File: src/rtl/countdown_timer.sv
// countdown_timer
// MM:SS countdown held as four BCD digits, decremented once per one-second
// pulse while running. Load/start/stop come from the user-input logic and
// expiry is reported to the game/system controller.
// Optional feature: define COUNTDOWN_WARN_EN to build the low-time warning
// output (remaining time <= WARN_SECS while running or paused). Without the
// macro, warn is tied low and no warning comparator is built.

module countdown_timer #(
  parameter int WARN_SECS = 10
) (
  input  logic        clk,
  input  logic        rst,
  input  logic        OneSecTimeout,
  input  logic        load,
  input  logic [15:0] load_bcd,
  input  logic        start,
  input  logic        stop,
  output logic [3:0]  min_tens,
  output logic [3:0]  min_ones,
  output logic [3:0]  sec_tens,
  output logic [3:0]  sec_ones,
  output logic        running,
  output logic        time_up,
  output logic        expired,
  output logic        load_err,
  output logic        warn
);

  typedef enum logic [1:0] {
    Idle    = 2'd0,
    Run     = 2'd1,
    Pause   = 2'd2,
    Expired = 2'd3
  } stateT;

  stateT stateQ, stateD;

  logic [3:0] nextMinTens, nextMinOnes, nextSecTens, nextSecOnes;
  logic [3:0] decMinTens, decMinOnes, decSecTens, decSecOnes;
  logic       loadValid;
  logic       curNonZero;
  logic       decZero;
  logic       expiredD;
  logic       loadErrD;

  // A WARN_SECS outside 1..59 could never (or would always) fire; catch it
  // when the design is elaborated rather than in the field.
  if (WARN_SECS < 1 || WARN_SECS > 59) begin : gWarnRangeCheck
    $error("countdown_timer: WARN_SECS must be in 1..59");
  end

  // Load is accepted only as a legal MM:SS value in BCD.
  always_comb begin
    loadValid = (load_bcd[15:12] <= 4'd9) && (load_bcd[11:8] <= 4'd9) &&
                (load_bcd[7:4] <= 4'd5) && (load_bcd[3:0] <= 4'd9);
    curNonZero = |{min_tens, min_ones, sec_tens, sec_ones};
  end

  // One-second BCD decrement with borrow chain: 9 for ones digits, 5 for sec tens.
  always_comb begin
    decMinTens = min_tens;
    decMinOnes = min_ones;
    decSecTens = sec_tens;
    decSecOnes = sec_ones;
    if (sec_ones != 4'd0) begin
      decSecOnes = sec_ones - 4'd1;
    end else begin
      decSecOnes = 4'd9;
      if (sec_tens != 4'd0) begin
        decSecTens = sec_tens - 4'd1;
      end else begin
        decSecTens = 4'd5;
        if (min_ones != 4'd0) begin
          decMinOnes = min_ones - 4'd1;
        end else begin
          decMinOnes = 4'd9;
          decMinTens = min_tens - 4'd1;
        end
      end
    end
    decZero = ~|{decMinTens, decMinOnes, decSecTens, decSecOnes};
  end

  // Next-state and next-digit logic; load beats start, stop beats start,
  // and reaching 00:00 beats a simultaneous stop.
  always_comb begin
    stateD      = stateQ;
    nextMinTens = min_tens;
    nextMinOnes = min_ones;
    nextSecTens = sec_tens;
    nextSecOnes = sec_ones;
    expiredD    = 1'b0;
    loadErrD    = 1'b0;
    unique case (stateQ)
      Idle: begin
        if (load) begin
          if (loadValid) begin
            {nextMinTens, nextMinOnes, nextSecTens, nextSecOnes} = load_bcd;
          end else begin
            loadErrD = 1'b1;
          end
        end else if (start && !stop && curNonZero) begin
          stateD = Run;
        end
      end
      Run: begin
        if (OneSecTimeout) begin
          nextMinTens = decMinTens;
          nextMinOnes = decMinOnes;
          nextSecTens = decSecTens;
          nextSecOnes = decSecOnes;
          if (decZero) begin
            stateD   = Expired;
            expiredD = 1'b1;
          end else if (stop) begin
            stateD = Pause;
          end
        end else if (stop) begin
          stateD = Pause;
        end
      end
      Pause: begin
        if (load) begin
          if (loadValid) begin
            {nextMinTens, nextMinOnes, nextSecTens, nextSecOnes} = load_bcd;
            stateD = Idle;
          end else begin
            loadErrD = 1'b1;
          end
        end else if (start && !stop) begin
          stateD = Run;
        end
      end
      Expired: begin
        if (load) begin
          if (loadValid) begin
            {nextMinTens, nextMinOnes, nextSecTens, nextSecOnes} = load_bcd;
            stateD = Idle;
          end else begin
            loadErrD = 1'b1;
          end
        end
      end
      default: begin
        stateD = Idle;
      end
    endcase
  end

  // State, digits and status flags all register together so they change on one edge.
  always_ff @(posedge clk or negedge rst) begin
    if (!rst) begin
      stateQ   <= Idle;
      min_tens <= 4'd0;
      min_ones <= 4'd0;
      sec_tens <= 4'd0;
      sec_ones <= 4'd0;
      running  <= 1'b0;
      time_up  <= 1'b0;
      expired  <= 1'b0;
      load_err <= 1'b0;
    end else begin
      stateQ   <= stateD;
      min_tens <= nextMinTens;
      min_ones <= nextMinOnes;
      sec_tens <= nextSecTens;
      sec_ones <= nextSecOnes;
      running  <= (stateD == Run);
      time_up  <= (stateD == Expired);
      expired  <= expiredD;
      load_err <= loadErrD;
    end
  end

`ifdef COUNTDOWN_WARN_EN
  localparam logic [6:0] WarnLimit = 7'(WARN_SECS);

  logic [6:0] nextSecs;
  logic       warnD;

  // Warning looks at the upcoming digits so it lines up with the display.
  always_comb begin
    nextSecs = 7'(nextSecTens) * 7'd10 + 7'(nextSecOnes);
    warnD    = ((stateD == Run) || (stateD == Pause)) &&
               (nextMinTens == 4'd0) && (nextMinOnes == 4'd0) &&
               (nextSecs != 7'd0) && (nextSecs <= WarnLimit);
  end

  // Warning flag register.
  always_ff @(posedge clk or negedge rst) begin
    if (!rst) begin
      warn <= 1'b0;
    end else begin
      warn <= warnD;
    end
  end
`else
  assign warn = 1'b0;
`endif

endmodule
File: config.mk
export PLATFORM = asap7
export DESIGN_NAME = countdown_timer
export DESIGN_NICKNAME = d
export VERILOG_FILES = /design/src/rtl/countdown_timer.sv
export SDC_FILE = /design/constraint.sdc
export NUM_CORES = 1
export LEC_CHECK = 0
export BUFFER_PORTS_ARGS = -buffer_cell BUFx2_ASAP7_75t_R
export CAP_MARGIN = 20
export CORE_MARGIN = 1
export CORE_UTILIZATION = 54
export CORNER = TC
export DETAILED_ROUTE_END_ITERATION = 7
export GPL_TIMING_DRIVEN = 0
export PLACE_DENSITY = 0.87
export SLEW_MARGIN = 20
export SYNTH_ARGS = -nofsm -noshare
export SYNTH_HDL_FRONTEND = slang
export SYNTH_SLANG_ARGS = --single-unit
File: constraint.sdc
# times in ps, capacitances in fF
create_clock -name clk -period 310 [get_ports clk]
set_input_delay 31 -clock clk [delete_from_list [all_inputs] [get_ports clk]]
set_output_delay 31 -clock clk [all_outputs]
set_load 0.5 [all_outputs]
==> results of run 1 <==
[cell type report]
class	count	area, sq um	area share [%]
Multi-Input combinational cell	107	11.9	42.2
Sequential cell	22	8.34	29.5
Timing Repair Buffer	44	3.21	11.3
Tap cell	46	1.34	4.74
Inverter	30	1.31	4.63
Tie cell	23	1.01	3.55
Buffer	9	0.773	2.73
Clock buffer	4	0.394	1.39
[metal layers]
layer	vias to the layer above	share of wire [%]	GRT usage, %
M1	716	-	-
M5	0	6.0	3.47
M4	29	12	2.88
M3	119	49	17.8
M6	0	0	0
M2	979	34	18.2
M7	-	0	0
[sequential cells by signal (all words and copies together) (netlist names)]
register,cells
min_ones,4
min_tens,4
sec_ones,4
sec_tens,4
stateQ,2
expired,1
load_err,1
running,1
time_up,1
[power by group]
group          total [uW]  switching (uW)  leakage, uW  internal [uW]
clock network        46.6            25.8     0.000443           20.8
registers             175            43.1      0.00381            132
logic                 290             148       0.0147            142
[cells in the final DEF (no fill, tap or decap), types with 2 or more instances in the layout]
| master | synthesis | routed |
|---|---|---|
| AND3x1 | 7 | 7 |
| AO21x1 | 12 | 12 |
| OR2x2 | 4 | 4 |
| INVx1 | 30 | 30 |
| OA21x2 | 6 | 6 |
| AND2x2 | 6 | 6 |
| NAND2x1 | 7 | 7 |
| DFFASRHQNx1 | 22 | 22 |
| OA211x2 | 2 | 2 |
| NOR2x1 | 3 | 3 |
| OR3x1 | 5 | 5 |
| AO32x1 | 7 | 7 |
| BUFx2 | 5 | 52 |
| OAI22x1 | 3 | 3 |
| AOI21x1 | 2 | 2 |
| OAI21x1 | 6 | 6 |
| TIEHIx1 | 1 | 22 |
| OR4x1 | 2 | 2 |
| BUFx3 | 3 | 3 |
| AND4x1 | 10 | 10 |
| AOI22x1 | 6 | 6 |
| AO22x1 | 5 | 5 |
| OR2x6 | 2 | 2 |
[per-stage QoR]
| step | instances | cell area, sq um | util, % |
|---|---|---|---|
| 2_1_floorplan | 191 | 23.4 | - |
| 5_1_grt | 285 | 28.3 | 71.6 |
| 6_report | 285 | 28.3 | 71.6 |
| 3_3_place_gp | 278 | 27.7 | 70.0 |
| 3_5_place_dp | 278 | 27.7 | 70.0 |
| 4_1_cts | 285 | 28.3 | 71.6 |
[worst min-delay path by stage]
stage	startpoint	end	slack (ps)	depth (start not counted)
finish	rst	min_tens[3]$_DFFE_PN0P_	2	2
global route	load_bcd[4]	sec_tens[0]$_DFFE_PN0P_	0.3	3
detailed placement	rst	min_tens[2]$_DFFE_PN0P_	49	1
CTS	load_bcd[4]	sec_tens[0]$_DFFE_PN0P_	0.4	3
global placement	rst	min_tens[2]$_DFFE_PN0P_	49	1
floorplan	rst	expired$_DFF_PN0_	10	0
[timing repair]
action | CTS | global route
hold buffers | 3 | 0
resized for setup | 0 | 0
setup buffers | 0 | 0
endpoints found under the hold margin | 24 | 0
[cells by family after synthesis]
logic type	after synthesis
AOI/OAI and AO/OA	54
other	2
xor gates and xnor gates	2
DFF	22
and+or+nand+nor	51
buffers and inverters	39
==> results.tsv, run 1 <==
metric	value	unit
synth_top_cell_by_area	DFFASRHQNx1	
rsz0062_at_grt	no	
status	finished clean	
avgViaCountPerCell	6.47	
power_leakage	0.0189	uW
grt_pass1_wl	767	um
ys.flop_type	DFFASRHQNx1	
final_max_slew_viol_count	0	
worstSetupEndpoint	stateQ[1]$_DFF_PN0_	
cts_buffers	3	
synthTopCellsByCount	INVx1, DFFASRHQNx1, AO21x1	
synth_area_leaders	DFFASRHQNx1, INVx1, AO21x1	
tns	0	ps
ant_nets	0	
die_area	71.4	sq um
cts_tree	built	
insertion_delay	49	ps
wl_per_cell	1.69	um
synth_comb_area_leader	compound AO/OA/AOI/OAI gates	
min_period	297	ps
initial_core_util	56.7	%
final_hold_viol_count	0	
die_y	8.45	um
crit_chain	AND5x2 -> AND3x4 -> XNOR2x1 -> AND4x1 -> BUFx6f -> OR2x6	
crit_required	345	ps
drt_iter0_markers	31	
cp_slowest_cell	DFFASRHQNx1	
timing.final.crit_share	95.8	%
cts_sinks	22	
worstSetupEndpointType	flip-flop	
skew	5.32	ps
finalWirelength	482	um
crit_fanout	6	
clk_path_buf_depth	2	
clkTransAtPathRegs	40	ps
r2r-start	sec_tens[0]$_DFFE_PN0P_	
std_cell_rows	23	
critPathArrivalTime	332	ps
crit_start	sec_tens[0]$_DFFE_PN0P_	
track_usage	8.65	%
dr_total_vias	1843	
die_x	8.45	um
clock.fmax	3.37	GHz
ys_types	37	
drtPass1Iterations	2	
grt-ovfl-total	0	
post-place-ws	20.2	ps
grt_pass1_vias	1776	
syn_area_per_cell	0.132	sq um
cts_max_level	1	
setup_viol	0	
clockRootBuffer	BUFx2	
finalWorstSetupSlack	13.1	ps
synth_compound_area_share	28.3	%
yosysTopAreaCellShare	37.1	%
vdd_drop_max	5.36	mV
num_io_pins	43	
nFillCells	233	
synthArstFlopShare	100	%
hold_path.class	in2async	
ys_ff_latch	22	
wl_m3	234	um
seq_area_frac_synth	37.1	%
crit_family	simple AND/OR/NAND/NOR gates	
m2_length	162	um
r2r_cells	6	
grt_max_degree	23	
drc	0	
whs	1.77	ps
dp_hpwl	384	um
num_antenna_cells	0	
fin_total_pwr	512	uW
max_slew_margin	69.7	%
drive_above_1_share	35.1	%
cp-start-kind	flip-flop	
synth_fa_ha_area_share	0	%
syn-instance-count	170	
rrSetupSlack	13	ps
critPathKind	reg2reg	
path_depth	6	
syn_to_final_growth	26.1	%
critPathMaxStageDelay	90	ps
nNetsFinal	262	
wl_m4	56	um
synth_area	22.5	sq um
yosys.cell_count.top_type	INVx1	
worstMarginPinSlew	97.0	ps
crit_buf_inv	1	
r2r-end	stateQ[1]$_DFF_PN0_	
place.gp.congestion	0.488	
yosys.area_share.simple	23.4	%
cellPowerDensity	18100	mW/mm^2
synth_warnings	1	
synth_xor_area_share	1.49	%
core	39.6	sq um
drv_cap	0	
portBuffers	41	
Note: power is estimated with default switching activity, not from simulation.
==> run 2: changes to the inputs <==
==> constraint.sdc (replaced) <==
# times in ps, capacitances in fF
create_clock -name clk -period 310 [get_ports clk]
set_input_delay 0 -clock clk [delete_from_list [all_inputs] [get_ports clk]]
set_output_delay 0 -clock clk [all_outputs]
set_load 0.5 [all_outputs]
==> results.tsv, run 2 (same netlist as run 1, synthesis figures left out) <==
metric	value	unit	change
p_comb_share	57.4	%	+0.6 points
placed_area	27.7	sq um	unchanged
crit_start	sec_tens[0]$_DFFE_PN0P_		
critPathKind	reg2reg		
nNetsFinal	286		+9.2%
drc	0		unchanged
status	complete, but fails checks		
dp_hpwl	384	um	unchanged
p_seq_share	33.7	%	-0.4 points
setup_viol	0		unchanged
grt_pass1_wl	815	um	+6.3%
hold_path.class	in2reg		
clk_path_buf_depth	2		unchanged
skew	5.32	ps	-0.00306 ps
avgViaCountPerCell	6.31		-2.4%
worstSetupEndpoint	stateQ[0]$_DFF_PN0_		
cts_buffers	3		unchanged
cellPowerDensity	17300	mW/mm^2	-4.4%
insertion_delay	49	ps	about the same
drt_iter0_markers	37		+19%
r2r_cells	6		unchanged
final_hold_viol_count	1		+1
crit_fanout	6		unchanged
cp-start-kind	flip-flop		
final_max_slew_viol_count	0		unchanged
grt_max_degree	23		unchanged
finalWirelength	508	um	+5.4%
initial_core_util	56.7	%	unchanged
grt-ovfl-total	0		unchanged
tns	0	ps	unchanged
rrSetupSlack	12	ps	about the same
place.gp.congestion	0.488		unchanged
violations	negative hold slack		
whs	-0.188	ps	-1.96 ps
nFillCells	209		-10%
switching_power	221	uW	+1.6%
clkTransAtPathRegs	40	ps	about the same
cts_tree	built		
final_cell_mix	BUFx2, INVx1, DFFASRHQNx1, TIEHIx1, AO21x1		
r2r-end	stateQ[0]$_DFF_PN0_		
die_y	8.45	um	unchanged
fin_total_pwr	520	uW	+1.5%
critPathArrivalTime	333	ps	about the same
r2r-start	sec_tens[0]$_DFFE_PN0P_		
wl_per_cell	1.64	um	-2.8%
core	39.6	sq um	unchanged
final_common_cell	BUFx2		
drive_above_1_share	41.1	%	+5.9 points
grt_pass1_vias	1914		+7.8%
cts_setup_buffers	0		unchanged
clkPwrFrac	8.9	%	-0.2 points
std_cell_rows	23		unchanged
syn_to_final_growth	33.9	%	
ant_nets	0		unchanged
min_period	298	ps	+0.883 ps
vdd_drop_max	5.47	mV	+2.2%
crit_required	345	ps	about the same
dr_total_vias	1950		+5.8%
portBuffers	41		unchanged
die_x	8.45	um	unchanged
power_leakage	0.0206	uW	+8.7%
p_int	299	uW	+1.5%
worstSetupEndpointType	flip-flop		
num_io_pins	43		unchanged
rsz0062_at_grt	no		
max_slew_margin	69.8	%	+0.11 points
drv_cap	0		unchanged
timing.final.crit_share	96.1	%	+0.28 points
clock.fmax	3.36	GHz	-0.30%
track_usage	9.15	%	+0.51 points
design_area	30.1	sq um	+6.2%
clockRootBuffer	BUFx2		
worstMarginPinSlew	96.6	ps	-0.360 ps
cts_sinks	22		unchanged
drtPass1Iterations	4		+2
num_antenna_cells	0		unchanged
die_area	71.4	sq um	unchanged
cts_max_level	1		unchanged
swShare	42.4	%	about the same
[run 2: cell count changes in the layout (fill, tap and decap cells not counted), sizes merged]
| cell | previous run | this run |
|---|---|---|
| BUF | 57 | 81 |
[run 2: final cells by class]
cell class	instances	area [sq um]	share of cell area, %
buffer	9	0.773	2.57
multi-input combinational	107	11.9	39.7
timing repair buffer	68	4.96	16.5
clock buffer	4	0.394	1.31
tap	46	1.34	4.46
sequential	22	8.34	27.7
inverter	30	1.31	4.36
tie	23	1.01	3.35
[run 2: how the worst min path moves through the flow]
stage,from,to,slack [ps],cells past startpoint
after floorplan,rst,expired$_DFF_PN0_,-21,0
after global placement,rst,min_tens[2]$_DFFE_PN0P_,18,1
after detailed placement,rst,min_tens[2]$_DFFE_PN0P_,18,1
after CTS,load_bcd[8],min_ones[0]$_DFFE_PN0P_,0.2,5
after global routing,load_bcd[15],min_tens[3]$_DFFE_PN0P_,1,5
final,load_bcd[15],min_tens[3]$_DFFE_PN0P_,-0.2,5
[run 2: worst max-delay path: stages, from the launching register on]
cell         delay, ps
DFFASRHQNx1         90
AND5x2              57
AND3x4              37
XNOR2x1             23
AND4x1              35
BUFx6f              21
OR2x6               20
[run 2: per-layer routing]
metal	GRT usage (%)	wire, um	up-vias
M2	19.0	166	999
M4	2.88	64	30
M1	-	-	764
M3	19.8	257	157
M6	0	0	0
M7	0	0	-
M5	2.84	20	0
[run 2: power by group through the flow]
stage | registers, uW | logic (uW) | clock network (uW)
floorplan | 170 | 225 | 0
global placement | 176 | 286 | 0
detailed placement | 177 | 289 | 0
CTS | 174 | 297 | 46.9
global route | 177 | 311 | 48.6
finish | 175 | 298 | 46.5
[run 2: through the flow]
stage | hold WS (ps) | utilization (%) | worst slack (ps) | cells
6_report | -0.188 | 76.0 | 12.2 | 309
5_1_grt | 1.03 | 76.0 | 8.12 | 309
4_1_cts | 0.206 | 76.0 | 12.0 | 309
3_5_place_dp | 17.7 | 70.0 | 20.2 | 278
3_3_place_gp | 17.9 | 70.0 | 19.6 | 278
2_1_floorplan | -21.2 | - | 31.7 | 191
[run 2: repair_timing]
action,in CTS,in global routing
hold buffers,27,0
endpoints found under the hold margin,38,0
resized for setup,0,0
